--- config.mk ---
export PLATFORM = ihp-sg13g2
export DESIGN_NAME = ll_link_bringup_flat
export DESIGN_NICKNAME = d
export VERILOG_FILES = /design/src/rtl/ll_bringup_pkg.sv /design/src/rtl/ll_link_bringup_if.sv /design/src/rtl/ll_run_counter.sv /design/src/rtl/ll_link_bringup.sv /design/src/flat_wrapper.sv
export SDC_FILE = /design/constraint.sdc
export NUM_CORES = 1
export LEC_CHECK = 0
export BUFFER_PORTS_ARGS = -buffer_cell sg13g2_buf_4
export CORE_AREA = 20 20 128 152
export CTS_BUF_LIST = sg13g2_buf_4
export CTS_CLUSTER_DIAMETER = 150
export CTS_CLUSTER_SIZE = 5
export DETAILED_ROUTE_END_ITERATION = 10
export DIE_AREA = 0 0 148 172
export PLACE_DENSITY = 0.68
export SETUP_SLACK_MARGIN = 0.2
export SLEW_MARGIN = 20
export SYNTH_ARGS = -nofsm -noshare
export SYNTH_HDL_FRONTEND = slang
export SYNTH_SLANG_ARGS = --single-unit
--- constraint.sdc ---
create_clock -name clk_wr -period 1.4 [get_ports clk_wr]
set_input_delay 0.28 -clock clk_wr [delete_from_list [all_inputs] [get_ports clk_wr]]
set_output_delay 0.28 -clock clk_wr [all_outputs]
set_load 0.02 [all_outputs]
--- src/rtl/ll_bringup_pkg.sv ---
// Shared types and defaults for the link bring-up sequencer.
package ll_bringup_pkg;

   typedef enum logic [2:0] {
      BsIdle    = 3'd0,
      BsPhyWait = 3'd1,
      BsAlign   = 3'd2,
      BsOnline  = 3'd3,
      BsRetrain = 3'd4
   } bringup_state_t;

   localparam int unsigned StateW           = 3;
   localparam int unsigned RetrainCntW      = 8;
   localparam int unsigned DefStableCycles  = 16;
   localparam int unsigned DefAlignGood     = 8;
   localparam int unsigned DefAlignTimeout  = 1024;
   localparam int unsigned DefMrkLossMax    = 4;
   localparam int unsigned DefRetrainGap    = 32;

   // One shared width sized for the largest target so no counter can wrap.
   function automatic int unsigned cnt_width(input int unsigned a, input int unsigned b,
                                             input int unsigned c, input int unsigned d,
                                             input int unsigned e);
      int unsigned m;
      m = a;
      if (b > m) m = b;
      if (c > m) m = c;
      if (d > m) m = d;
      if (e > m) m = e;
      return $clog2(m) + 1;
   endfunction

endpackage

--- src/rtl/ll_link_bringup_if.sv ---
// Control/status bundle between software/PHY side and the bring-up sequencer.
interface ll_link_bringup_if;
   import ll_bringup_pkg::*;

   logic                   link_enable;
   logic                   phy_ready;
   logic                   rx_mrk_ok;
   logic                   rx_mrk_err;
   logic                   err_clr;
   logic                   tx_online;
   logic                   rx_online;
   logic [StateW-1:0]      link_state;
   logic                   timeout_err;
   logic [RetrainCntW-1:0] retrain_count;

   modport master (
      output link_enable, phy_ready, rx_mrk_ok, rx_mrk_err, err_clr,
      input  tx_online, rx_online, link_state, timeout_err, retrain_count
   );

   modport slave (
      input  link_enable, phy_ready, rx_mrk_ok, rx_mrk_err, err_clr,
      output tx_online, rx_online, link_state, timeout_err, retrain_count
   );

endinterface

--- src/rtl/ll_run_counter.sv ---
// Consecutive-event counter: clr wins, inc counts, otherwise hold or reset to zero.
module ll_run_counter #(
   parameter int unsigned Target = 8,
   parameter int unsigned Width  = 4
) (
   input  logic             clk_wr,
   input  logic             rst_wr,
   input  logic             inc,
   input  logic             clr,
   input  logic             hold,
   output logic [Width-1:0] count,
   output logic             hit
);

   localparam logic [Width-1:0] Last   = Width'(Target - 1);
   localparam logic [Width-1:0] CntMax = '1;

   logic [Width-1:0] count_q, count_d;

   always_comb begin
      count_d = count_q;
      if (clr) begin
         count_d = '0;
      end else if (inc) begin
         if (count_q != CntMax) count_d = count_q + 1'b1;
      end else if (!hold) begin
         count_d = '0;
      end
   end

   always_ff @(posedge clk_wr) begin
      if (rst_wr) count_q <= '0;
      else        count_q <= count_d;
   end

   assign count = count_q;
   assign hit   = inc && (count_q == Last);

endmodule

--- src/rtl/ll_link_bringup.sv ---
// Link bring-up sequencer: qualifies PHY, aligns on markers, raises tx/rx online, retrains.
module ll_link_bringup
   import ll_bringup_pkg::*;
#(
   parameter int unsigned StableCycles = DefStableCycles,
   parameter int unsigned AlignGood    = DefAlignGood,
   parameter int unsigned AlignTimeout = DefAlignTimeout,
   parameter int unsigned MrkLossMax   = DefMrkLossMax,
   parameter int unsigned RetrainGap   = DefRetrainGap
) (
   input logic               clk_wr,
   input logic               rst_wr,
   ll_link_bringup_if.slave  bus
);

   localparam int unsigned CntW =
      cnt_width(StableCycles, AlignGood, AlignTimeout, MrkLossMax, RetrainGap);

   localparam logic [2:0] StIdle    = BsIdle;
   localparam logic [2:0] StPhyWait = BsPhyWait;
   localparam logic [2:0] StAlign   = BsAlign;
   localparam logic [2:0] StOnline  = BsOnline;
   localparam logic [2:0] StRetrain = BsRetrain;

   logic [2:0]             state_q, state_d;
   logic [CntW-1:0]        tmo_q, tmo_d, gap_q, gap_d;
   logic [RetrainCntW-1:0] retrain_q, retrain_d;
   logic                   terr_q, terr_d;
   logic                   in_pw, in_al, in_on, in_rt, state_chg, tmo_fire;
   logic                   mrk_ok, mrk_err, tmo_hit, gap_hit;
   logic                   stab_hit, good_hit, loss_hit;
   logic [CntW-1:0]        stab_count, good_count, loss_count;

   assign in_pw     = (state_q == StPhyWait);
   assign in_al     = (state_q == StAlign);
   assign in_on     = (state_q == StOnline);
   assign in_rt     = (state_q == StRetrain);
   assign state_chg = (state_d != state_q);
   // A simultaneous ok+err is an error.
   assign mrk_err   = bus.rx_mrk_err;
   assign mrk_ok    = bus.rx_mrk_ok & ~bus.rx_mrk_err;
   assign tmo_hit   = (tmo_q == CntW'(AlignTimeout - 1));
   assign gap_hit   = (gap_q == CntW'(RetrainGap - 1));

   ll_run_counter #(.Target(StableCycles), .Width(CntW)) u_stab (
      .clk_wr (clk_wr),
      .rst_wr (rst_wr),
      .inc    (in_pw & bus.phy_ready),
      .clr    (~in_pw | state_chg),
      .hold   (1'b0),
      .count  (stab_count),
      .hit    (stab_hit)
   );

   ll_run_counter #(.Target(AlignGood), .Width(CntW)) u_good (
      .clk_wr (clk_wr),
      .rst_wr (rst_wr),
      .inc    (in_al & mrk_ok),
      .clr    (~in_al | state_chg | mrk_err),
      .hold   (1'b1),
      .count  (good_count),
      .hit    (good_hit)
   );

   ll_run_counter #(.Target(MrkLossMax), .Width(CntW)) u_loss (
      .clk_wr (clk_wr),
      .rst_wr (rst_wr),
      .inc    (in_on & mrk_err),
      .clr    (~in_on | state_chg | mrk_ok),
      .hold   (1'b1),
      .count  (loss_count),
      .hit    (loss_hit)
   );

   always_comb begin
      state_d  = state_q;
      tmo_fire = 1'b0;
      if (!bus.link_enable) begin
         state_d = StIdle;
      end else if ((in_al || in_on) && !bus.phy_ready) begin
         state_d = StRetrain;
      end else begin
         unique case (state_q)
            StIdle:    state_d = StPhyWait;
            StPhyWait: if (stab_hit) state_d = StAlign;
            StAlign: begin
               if (good_hit) begin
                  state_d = StOnline;
               end else if (tmo_hit) begin
                  state_d  = StRetrain;
                  tmo_fire = 1'b1;
               end
            end
            StOnline:  if (loss_hit) state_d = StRetrain;
            StRetrain: if (gap_hit) state_d = StPhyWait;
            default:   state_d = StIdle;
         endcase
      end
   end

   always_comb begin
      tmo_d     = (in_al && !state_chg) ? tmo_q + 1'b1 : '0;
      gap_d     = (in_rt && !state_chg) ? gap_q + 1'b1 : '0;
      retrain_d = retrain_q;
      if (state_chg && (state_d == StRetrain) && (retrain_q != '1)) retrain_d = retrain_q + 1'b1;
      terr_d    = tmo_fire ? 1'b1 : (bus.err_clr ? 1'b0 : terr_q);
   end

   always_ff @(posedge clk_wr) begin
      if (rst_wr) begin
         state_q   <= StIdle;
         tmo_q     <= '0;
         gap_q     <= '0;
         retrain_q <= '0;
         terr_q    <= 1'b0;
      end else begin
         state_q   <= state_d;
         tmo_q     <= tmo_d;
         gap_q     <= gap_d;
         retrain_q <= retrain_d;
         terr_q    <= terr_d;
      end
   end

   // Run counters always leave their state before reaching their target.
   always_ff @(posedge clk_wr) begin
      if (!rst_wr) begin
         assert (stab_count < CntW'(StableCycles) && good_count < CntW'(AlignGood) &&
                 loss_count < CntW'(MrkLossMax));
      end
   end

   assign bus.tx_online     = in_al | in_on;
   assign bus.rx_online     = in_on;
   assign bus.link_state    = state_q;
   assign bus.timeout_err   = terr_q;
   assign bus.retrain_count = retrain_q;

endmodule

--- src/flat_wrapper.sv ---
// flat-port wrapper written by rule: the top's interface ports become plain ports
module ll_link_bringup_flat import ll_bringup_pkg::*;
#(
   parameter int unsigned StableCycles = DefStableCycles,
   parameter int unsigned AlignGood    = DefAlignGood,
   parameter int unsigned AlignTimeout = DefAlignTimeout,
   parameter int unsigned MrkLossMax   = DefMrkLossMax,
   parameter int unsigned RetrainGap   = DefRetrainGap
)
  (clk_wr, rst_wr, bus_link_enable, bus_phy_ready, bus_rx_mrk_ok, bus_rx_mrk_err, bus_err_clr, bus_tx_online, bus_rx_online, bus_link_state, bus_timeout_err, bus_retrain_count);
  ll_link_bringup_if bus_i ();
  input logic clk_wr;
  input logic rst_wr;
  input wire logic [$bits(bus_i.link_enable)-1:0] bus_link_enable;
  input wire logic [$bits(bus_i.phy_ready)-1:0] bus_phy_ready;
  input wire logic [$bits(bus_i.rx_mrk_ok)-1:0] bus_rx_mrk_ok;
  input wire logic [$bits(bus_i.rx_mrk_err)-1:0] bus_rx_mrk_err;
  input wire logic [$bits(bus_i.err_clr)-1:0] bus_err_clr;
  output wire logic [$bits(bus_i.tx_online)-1:0] bus_tx_online;
  output wire logic [$bits(bus_i.rx_online)-1:0] bus_rx_online;
  output wire logic [$bits(bus_i.link_state)-1:0] bus_link_state;
  output wire logic [$bits(bus_i.timeout_err)-1:0] bus_timeout_err;
  output wire logic [$bits(bus_i.retrain_count)-1:0] bus_retrain_count;
  assign bus_i.link_enable = bus_link_enable;
  assign bus_i.phy_ready = bus_phy_ready;
  assign bus_i.rx_mrk_ok = bus_rx_mrk_ok;
  assign bus_i.rx_mrk_err = bus_rx_mrk_err;
  assign bus_i.err_clr = bus_err_clr;
  assign bus_tx_online = bus_i.tx_online;
  assign bus_rx_online = bus_i.rx_online;
  assign bus_link_state = bus_i.link_state;
  assign bus_timeout_err = bus_i.timeout_err;
  assign bus_retrain_count = bus_i.retrain_count;
  ll_link_bringup #(.StableCycles(StableCycles), .AlignGood(AlignGood), .AlignTimeout(AlignTimeout), .MrkLossMax(MrkLossMax), .RetrainGap(RetrainGap)) u_core (.clk_wr(clk_wr), .rst_wr(rst_wr), .bus(bus_i));
endmodule
==> impl_results.md, run 1 <==
- DR vias/cell: 5.50
- Reg-to-reg slack, setup: -0.02 ns
- Max-cap viol count: 0
- TritonCTS Sinks: 67
- Worst-margin pin slew: 0.374 ns
- HP Start: rst_wr
- Status: finished with violations
- Hold_buf cts: 0
- Vias in the first global route: 3269
- Dpl cell area: 7680 µm²
- Post-layout min period: 1.42 ns
- Hold WC Path Type: primary input to register
- Hold Path Sink: u_core.tmo_q[10]
- CP Launch Type: register
- H-Tree Depth: 4
- Fmax: 707 MHz
- Initial drt markers: 141
- Routed Antenna Nets: 0
- Total GRT Usage: 6.68%
- Worst-case clock buffer depth: 2
- PortBufs: 20
- Vias: 3321
- Synth top area cells: dfrbpq_1 (51%), nor2_1 (4.9%), xnor2_1 (4.7%)
- Final setup margin: -0.0151 ns
- CP most frequent cell: buf_2
- P&R area growth vs syn: 42.2%
- Dpl cells: 513
- Tap Cells: 0
- Overflow after GRT: 0
- Failing checks: max-fanout violations, negative setup slack
- Reg-to-reg startpoint: u_core.u_good.count[7]
- Num ports: 21
- Die Ht: 172 µm
- Synthesized netlist cell count: 389
- Max stage delay on crit path: 0.19 ns
- Yosys cell types: 36
- Endpoints failing setup: 1
- Layout Cells excl Fill: 604
- CP cell instances: nor4_2 > buf_1 > buf_2 > buf_2 > buf_2 > buf_2 > buf_2 > buf_2 > buf_2 > nand3_1 > a21oi_1 > nor2_2 > nor3_2
- Die area: 25500 µm²
- # rows: 34
- Final Hold Fails: 0
- Worst R2R Path Depth: 13
- Critical path type: register to register
- Worst-path clk slew: 0.04 ns
- Initial antenna violation count: 0
- Hold Path Cell Cnt: 2
- DP HPWL: 8320 µm
- Proportion of netlist area held by the largest area contributor: 50.6%
- LEAKAGE: 343 nW
- Final Cell Area: 9220 µm²
- Final period util: 101%
- Skew-Pair Late Insertion Delay: 0.29 ns
- Max-slew violations: 0
- Seq/Total Area, Yosys: 50.6%
- Starting Density: 46.9%
- Synth Area per Inst: 16.7 µm²
- Skew final: 0.00832 ns
- Worst Path Required: 1.56 ns
- Crit end category: register
- Die width: 148 µm
- Placer Congestion: 0.482
- Pin count of the biggest net entering global routing: 17
- Root buffer cell: buf_4
- Crit path DAT: 1.58 ns
- CTS buffer count: 17
- DR pass1 iterations: 4
- Global-route wire length before repair: 19200 µm
- Cell taking the most area after synthesis: dfrbpq_1
- Share of cells above drive strength 1: 30.0%
- N_diodes: 0
- DRC: 0
- Hold slack final: 0.166 ns
- Final net count: 598
- Routed wire length: 12500 µm
- Post-synth top flop: dfrbpq_1
- RSZ-0062 raised after global routing: yes
- YS warnings: 1
- Worst R2R End: u_core.bus.link_state[1]
- Filler instances: 662
- Synthesized flop and latch total: 67
- CP max stage cell: dfrbpq_2
- Max-slew headroom: 85.1%
- CTS tree: done
- Total power divided by cell area: 393 nW/µm²
- Critical Path Fanout Max: 2
- Netlist Area Pre-Place: 6480 µm²
- Max-fanout violation count: 1
- Routed len/inst: 20.7 µm
- Peak VDD IR: 0.00341 V
- Core box area: 13800 µm²
worst max path at each step:
stage                      startpoint                          end  slack (ns)  depth (start not counted)
2_1_floorplan         u_core.tmo_q[3]  u_core.bus.retrain_count[2]        0.12                          6
4_1_cts               u_core.gap_q[5]  u_core.bus.retrain_count[2]        0.04                          6
3_5_place_dp            bus_rx_mrk_ok       u_core.u_stab.count[3]       -0.05                          8
3_3_place_gp            bus_rx_mrk_ok       u_core.u_good.count[7]       -0.02                          8
5_1_grt        u_core.u_good.count[7]     u_core.bus.link_state[1]       -0.08                         13
6_report       u_core.u_good.count[7]     u_core.bus.link_state[1]       -0.02                         13
cell families (layout without fill, tap and decap cells):
| logic type | after synthesis | after routing | synth area share (%) |
|---|---|---|---|
| AO/OA/AOI/OAI | 33 | 33 | 5.07 |
| XOR/XNOR | 42 | 42 | 9.40 |
| buffers and inverters | 31 | 180 | 3.22 |
| flip-flops | 67 | 67 | 50.6 |
| multiplexers | 3 | 3 | 0.840 |
| other | 1 | 67 | 0.112 |
| AND/OR/NAND/NOR | 212 | 212 | 30.7 |
Yosys cell counts, types with 3 or more instances:
cell type and n:
a21o_1 3, a21oi_1 16, and2_1 10, and3_1 4, and4_1 8, buf_1 6
buf_2 5, dfrbpq_1 67, inv_1 18, mux2_1 3, nand2_1 26, nand2b_1 3
nand3_1 21, nand3b_1 3, nand4_1 18, nor2_1 44, nor2b_1 8, nor3_1 33
nor4_1 19, o21ai_1 10, or2_1 4, or3_1 4, xnor2_1 21, xor2_1 21
flip-flops by register name (all words and copies together) (netlist names):
register and count:
u_core.bus.link_state 3, u_core.bus.retrain_count 8, u_core.bus.timeout_err 1, u_core.gap_q 11
u_core.tmo_q 11, u_core.u_good.count 11, u_core.u_loss.count 11, u_core.u_stab.count 11
per-stage QoR:
stage          power (W)  util, %  setup slack (ns)  setup TNS (ns)
2_1_floorplan    0.00266        -             0.122               0
3_3_place_gp     0.00268     55.6           -0.0234         -0.0234
3_5_place_dp     0.00268     55.6           -0.0476          -0.347
4_1_cts          0.00364     63.8            0.0437               0
5_1_grt          0.00373     66.7           -0.0799          -0.677
6_report         0.00362     66.7           -0.0151         -0.0151
layer usage:
layer	global-route usage, %	wire length (µm)
Metal5	0	0
Metal2	19.0	7470
Metal3	8.92	4510
Metal4	0.186	528
cells in the final DEF (no fill, tap or decap), types with 20 or more instances in the layout:
master / n
dfrbpq_1: 48
nor2_1: 24
buf_2: 23
nand3_1: 21
nand2_1: 22
buf_1: 71
xnor2_1: 21
xor2_1: 21
tiehi: 67
nor3_2: 29
inv_1: 32
nor2_2: 20
buf_4: 37
power by group:
part / switching (W) / internal, W
Clock: 0.000485 / 0.000474
Sequential: 0.00000252 / 0.00259
Combinational: 0.0000525 / 0.0000202
Total: 0.000540 / 0.00308
cell type report:
cell class                 instances  area [µm²]  area share [%]
clock buffer                      17         247            2.68
tie                               67         486            5.27
multi-input combinational        290        3500            38.0
clock inverter                    15        81.6           0.886
inverter                          19         111            1.20
timing repair buffer             129        1480            16.0
sequential                        67        3320            36.0
timing repair:
item,CTS,global route
setup buffers,37,22
pin swaps,58,42
gates resized for setup,76,48
setup endpoints to repair,67,69
worst max-delay path, delay by kind of cell, from the launching register on:
kind	cells	cell delay (ns)
compound gates	1	0.11
flops	1	0.19
buf+inv	8	0.62
simple gates	4	0.38
Power figures use the tool's default switching activity.
==> run 2: changes to the inputs <==
CORE_AREA = 20 20 172 115   (was 20 20 128 152)
DIE_AREA = 0 0 192 135   (was 0 0 148 172)
==> run 2 against run 1 <==
  * Power about the same
  * Via count decreased by 4.8%
  * Highest routed layer unchanged
  * Cell area decreased by 1.7%
  * Largest cell class unchanged
  * Critical endpoint is now u_core.bus.retrain_count[6]
  * The run ends with max-fanout violations unresolved
  * Fmax increased by 2.3%
  * Clock power about the same
  * Setup slack improved by 0.032 ns
  * Sequential share of layout area increased by 0.51 points
==> impl_results.md, run 2 (synthesis gave the netlist of run 1 again) <==
- Status: finished with violations
- Failing checks: max-fanout violations
- Tap Cells: 0 (unchanged)
- Worst-case clock buffer depth: 2 (unchanged)
- Routed Antenna Nets: 0 (unchanged)
- Vias: 3160 (-4.8%)
- H-Tree Depth: 4 (unchanged)
- Core box area: 13800 µm² (-0.42%)
- Dpl cells: 521 (+1.6%)
- Root buffer cell: buf_4
- Die Ht: 135 µm (-22%)
- P&R area growth vs syn: 39.7%
- Initial antenna violation count: 0 (unchanged)
- PnR Total Power: 0.00362 W (about the same)
- Die width: 192 µm (+30%)
- RSZ-0062 raised after global routing: yes
- Max-slew violations: 0 (unchanged)
- Worst-margin pin slew: 0.231 ns (-0.143 ns)
- Endpoints failing setup: 0 (-1)
- LEAKAGE: 346 nW (+0.74%)
- Total power divided by cell area: 400 nW/µm² (+1.7%)
- Dpl cell area: 7740 µm² (+0.80%)
- Final Hold Fails: 0 (unchanged)
- Vias in the first global route: 3255 (-0.43%)
- Placer Congestion: 0.480 (-0.37%)
- Pin count of the biggest net entering global routing: 17 (unchanged)
- Peak VDD IR: 0.00616 V (+80%)
- Metal4 WL post-DR: 323 µm (-39%)
- Critical Path Fanout Max: 3 (+1)
- HP Start: bus_link_enable
- Max-cap viol count: 0 (unchanged)
- CTS buffer count: 17 (unchanged)
- Reg-to-reg startpoint: u_core.u_good.count[10]
- # rows: 24 (-29%)
- N_diodes: 0 (unchanged)
- CTS tree: done
- Critical path type: register to register
- Final period util: 98.8% (-2.3 points)
- Hold_buf cts: 0 (unchanged)
- DR vias/cell: 5.35 (-2.8%)
- Post-layout min period: 1.38 ns (-0.0319 ns)
- PortBufs: 20 (unchanged)
- Routing usage on Metal4: 0% (-0.19 points)
- Hold WC Path Type: primary input to register
- Most frequent cells in the layout: buf_1 (68), tiehi (67), dfrbpq_1 (54)
- Crit end category: register
- Die area: 25900 µm² (+1.8%)
- Overflow after GRT: 0 (unchanged)
- Routed len/inst: 20.4 µm (-1.4%)
- DRC: 0 (unchanged)
- Most common cell after layout, fill and taps aside: buf_1
- Max-slew headroom: 90.8% (+5.7 points)
- CP Launch Type: register
- Skew-Pair Late Insertion Delay: 0.29 ns (about the same)
- Skew final: 0.00744 ns (-0.000877 ns)
- GR Util Metal2: 15.4% (-3.6 points)
- Global-route Metal3 utilization: 11.1% (+2.1 points)
- Worst Path Required: 1.53 ns (-0.03 ns)
- Final net count: 585 (-2.2%)
- Wire length on Metal2: 6410 µm (-14%)
- GRT busiest layer: Metal2
- Max-fanout violation count: 1 (unchanged)
- Worst-path clk slew: 0.05 ns (about the same)
- Setup TNS: 0 ns (+0.0151 ns)
- Final Cell Area: 9060 µm² (-1.7%)
- Initial drt markers: 201 (+43%)
- Num ports: 21 (unchanged)
- Routed wire length: 12100 µm (-3.5%)
- Total GRT Usage: 6.48% (-0.20 points)
- Share of cells above drive strength 1: 26.6% (-3.4 points)
- Layout Cells excl Fill: 591 (-2.2%)
- Fmax: 723 MHz (+2.3%)
- DR pass1 iterations: 4 (unchanged)
- TritonCTS Sinks: 67 (unchanged)
- DP HPWL: 8540 µm (+2.6%)
- Global-route wire length before repair: 19200 µm (-0.30%)
- Starting Density: 47.1% (+0.20 points)
- Crit path launch: u_core.u_good.count[10]
- Crit path DAT: 1.52 ns (-0.06 ns)
- Metal3 WL: 5330 µm (+18%)
==> run 2: cell types whose count changed in the layout (fill, tap and decap cells not counted), moves of 2 or more <==
cell,delta
a21oi_1,+2
a21oi_2,-2
buf_1,-3
buf_2,-13
buf_4,+2
buf_8,+2
dfrbpq_1,+6
dfrbpq_2,-6
nor2_1,+2
nor2_2,-2
nor3_1,+4
nor3_2,-4
==> run 2: final timing paths <==
check	end	slack, ns	depth (start not counted)
setup reg to reg	u_core.bus.retrain_count[6]	0.02	9
hold reg to reg	u_core.u_stab.count[9]	0.33	2
hold / removal	u_core.bus.link_state[2]	0.20	3
setup / recovery	u_core.bus.retrain_count[6]	0.02	9
==> run 2: metrics by stage <==
stage	utilization, %	setup slack, ns	hold WS, ns
6_report	65.8	0.0167	0.199
5_1_grt	65.8	-0.0966	0.168
4_1_cts	63.9	0.0296	0.182
3_5_place_dp	56.3	-0.107	0.286
3_3_place_gp	56.3	-0.0106	0.282
2_1_floorplan	-	0.122	0.264
==> run 2: area by class of cell <==
class | count | area [µm²]
multi-input combinational | 290 | 3460
inverter | 19 | 111
sequential | 67 | 3310
tie | 67 | 486
timing repair buffer | 116 | 1370
fill | 674 | 4700
clock inverter | 15 | 81.6
clock buffer | 17 | 247
==> run 2: layer usage <==
| metal | vias up | share of wire (%) |
|---|---|---|
| Metal1 | 1746 | - |
| Metal2 | 1351 | 53 |
| Metal3 | 63 | 44 |
| Metal4 | 0 | 2.7 |
| Metal5 | - | 0 |
==> run 2: power by group <==
group	total, W	switching, W	internal [W]
clock network	0.000961	0.000487	0.000474
registers	0.00259	0.00000189	0.00259
logic	0.0000712	0.0000502	0.0000208
==> run 2: timing repair <==
action                     4_1_cts  5_1_grt
setup buffers                   24       14
gates cloned                     0        0
pin swaps                       62       30
setup endpoints to repair       67       68
gates resized for setup         73       29
==> run 2: worst max-delay path, cell delays in order, from the launching register on <==
cell      delay (ns)
dfrbpq_1        0.19
nor4_2          0.20
nand4_1         0.17
buf_2           0.13
buf_1           0.07
nand4_1         0.05
buf_4           0.11
buf_1           0.07
nand2_2         0.07
a221oi_1        0.18
==> run 3: changes to the inputs <==
PLACE_DENSITY = 0.66   (was 0.68)
clock period = 1.3 ns   (was 1.4 ns; I/O delays follow)
==> run 3 against run 2 <==
  * Global-route usage increased by 0.10 points
  * Register-to-register slack worse by 0.05 ns
  * Largest cell class unchanged
  * Clock skew grew 0.0011 ns
  * Via count grew 1.6%
  * Critical endpoint is now u_core.u_stab.count[5]
  * Sequential share of layout area decreased by 1.1 points
  * Non-clock buffer count up 33
  * Fmax up 3.7%
  * Sequential power grew 7.7%
  * The run ends with max-fanout violations, negative setup slack unresolved
  * Die area stayed put
  * Power up 7.8%
  * First-iteration DRC count fell by 47%
  * Combinational power rose by 13%
==> impl_results.md, run 3 (synthesis gave the netlist of run 1 again) <==
- Status: finished with violations
- Failing checks: max-fanout violations, negative setup slack
- Starting Density: 47.1% (unchanged)
- CP Launch Type: register
- H-Tree Depth: 4 (unchanged)
- Skew-Pair Late Insertion Delay: 0.29 ns (about the same)
- Critical path type: register to register
- Metal4 WL post-DR: 221 µm (-32%)
- Num ports: 21 (unchanged)
- Metal3 WL: 5270 µm (-1.1%)
- Placer Congestion: 0.478 (-0.50%)
- Worst R2R Path Depth: 8 (-1)
- HP Start: rst_wr
- DRC: 0 (unchanged)
- Routed Antenna Nets: 0 (unchanged)
- Reg-to-reg startpoint: u_core.u_loss.count[10]
- Worst-path clk slew: 0.04 ns (about the same)
- Reg-to-reg slack, setup: -0.03 ns (-0.05 ns)
- CTS buffer count: 17 (unchanged)
- DR vias/cell: 5.14 (-3.8%)
- Critical Path Fanout Max: 6 (+3)
- Max-cap viol count: 0 (unchanged)
- Die width: 192 µm (unchanged)
- DP HPWL: 9100 µm (+6.7%)
- Initial drt markers: 107 (-47%)
- Share of cells above drive strength 1: 28.5% (+2.0 points)
- LEAKAGE: 325 nW (-6.0%)
- Die area: 25900 µm² (unchanged)
- Routed len/inst: 19.6 µm (-4.1%)
- Hold_buf cts: 0 (unchanged)
- Final setup margin: -0.0337 ns (-0.0504 ns)
- RSZ-0062 raised after global routing: yes
- P&R area growth vs syn: 44.5%
- Final net count: 618 (+5.6%)
- Most frequent cells in the layout: buf_1 (94), tiehi (67), dfrbpq_1 (47)
- Worst-margin pin slew: 0.257 ns (+0.0264 ns)
- Crit path DAT: 1.50 ns (-0.02 ns)
- Worst Path Required: 1.47 ns (-0.06 ns)
- Hold slack final: 0.133 ns (-0.0661 ns)
- # rows: 24 (unchanged)
- Final Hold Fails: 0 (unchanged)
- Pre-CTS WS: -0.0789 ns (+0.0279 ns)
- Worst-case clock buffer depth: 2 (unchanged)
- Tap Cells: 0 (unchanged)
- Max-slew headroom: 89.7% (-1.1 points)
- Max-slew violations: 0 (unchanged)
- Pin count of the biggest net entering global routing: 17 (unchanged)
- Vias in the first global route: 3339 (+2.6%)
- Most common cell after layout, fill and taps aside: buf_1
- Die Ht: 135 µm (unchanged)
- N_diodes: 0 (unchanged)
- Hold Path Sink: u_core.bus.link_state[0]
- Multi-input logic area: 3500 µm² (+1.3%)
- Wire length on Metal2: 6720 µm (+4.8%)
- Hold WC Path Type: primary input to register
- Routed wire length: 12200 µm (+1.2%)
- PortBufs: 20 (unchanged)
- DR pass1 iterations: 4 (unchanged)
- TritonCTS Sinks: 67 (unchanged)
- Endpoints failing setup: 47 (+47)
- Peak VDD IR: 0.0107 V (+74%)
- Hold Path Cell Cnt: 2 (-1)
- Crit end category: register
- CTS tree: done
- Skew final: 0.00858 ns (+0.00113 ns)
- Root buffer cell: buf_4
- Register area: 3320 µm² (+0.38%)
- Global-route wire length before repair: 19700 µm (+2.6%)
- Total GRT Usage: 6.58% (+0.10 points)
- Total power divided by cell area: 416 nW/µm² (+4.2%)
- Post-layout min period: 1.33 ns (-0.0496 ns)
- Core box area: 13800 µm² (unchanged)
- Fmax: 750 MHz (+3.7%)
- Final period util: 103% (+3.8 points)
- Vias: 3209 (+1.6%)
- Worst R2R End: u_core.u_stab.count[5]
- Initial antenna violation count: 0 (unchanged)
- Max-fanout violation count: 1 (unchanged)
- Overflow after GRT: 0 (unchanged)
- Filler instances: 678 (+0.59%)
-- run 3: cell count changes in the layout (fill, tap and decap cells not counted), sizes merged --
cell and change:
buf +33
-- run 3: worst max path at each step --
stage | start | end | slack (ns) | cells past startpoint
floorplan | u_core.tmo_q[3] | u_core.bus.retrain_count[2] | 0.02 | 6
global placement | u_core.u_loss.count[10] | u_core.gap_q[10] | -0.06 | 7
detailed placement | u_core.u_loss.count[10] | u_core.tmo_q[10] | -0.08 | 7
CTS | u_core.u_good.count[10] | u_core.u_stab.count[1] | -0.03 | 8
global route | u_core.u_good.count[10] | u_core.u_stab.count[0] | -0.13 | 8
finish | u_core.u_loss.count[10] | u_core.u_stab.count[5] | -0.03 | 8
-- run 3: critical path, stage by stage, from the launching register on --
cell,delay [ns]
dfrbpq_2,0.19
or4_2,0.27
nor4_2,0.15
buf_1,0.12
a21oi_2,0.08
nor3_2,0.10
or4_1,0.13
buf_4,0.14
nor2_2,0.03
-- run 3: final cells by class --
type | instances | share of cell area [%]
Multi-Input combinational cell | 290 | 37.4
Clock inverter | 15 | 0.871
Inverter | 19 | 1.18
Sequential cell | 67 | 35.4
Tie cell | 67 | 5.19
Clock buffer | 17 | 2.63
Timing Repair Buffer | 149 | 17.3
-- run 3: stage by stage --
stage	setup TNS (ns)	total power, W	instance area [µm²]	std cells	util (%)
finish	-0.840	0.00390	9370	624	68.1
global route	-6.05	0.00402	9370	624	68.1
CTS	-0.476	0.00393	9220	614	67.0
detailed placement	-2.13	0.00290	8390	561	61.0
global placement	-1.16	0.00289	8390	561	61.0
floorplan	0	0.00287	7390	455	-
-- run 3: power by group --
| part | total (W) | switching (W) | internal [W] |
|---|---|---|---|
| sequential | 0.00279 | 0.00000211 | 0.00279 |
| clock | 0.00103 | 0.000522 | 0.000510 |
| combinational | 0.0000806 | 0.0000560 | 0.0000244 |
-- run 3: repair_timing --
item | CTS | global route
endpoints found under the setup margin | 68 | 70
pin swaps | 38 | 21
hold endpoints to repair | 0 | 0
setup buffers | 21 | 10
resized for setup | 43 | 19
-- run 3: metal layers --
layer,global-route usage (%),part of all wire (%)
Metal2,16.0,55
Metal3,10.9,43
Metal4,0,1.8
Metal5,0,0
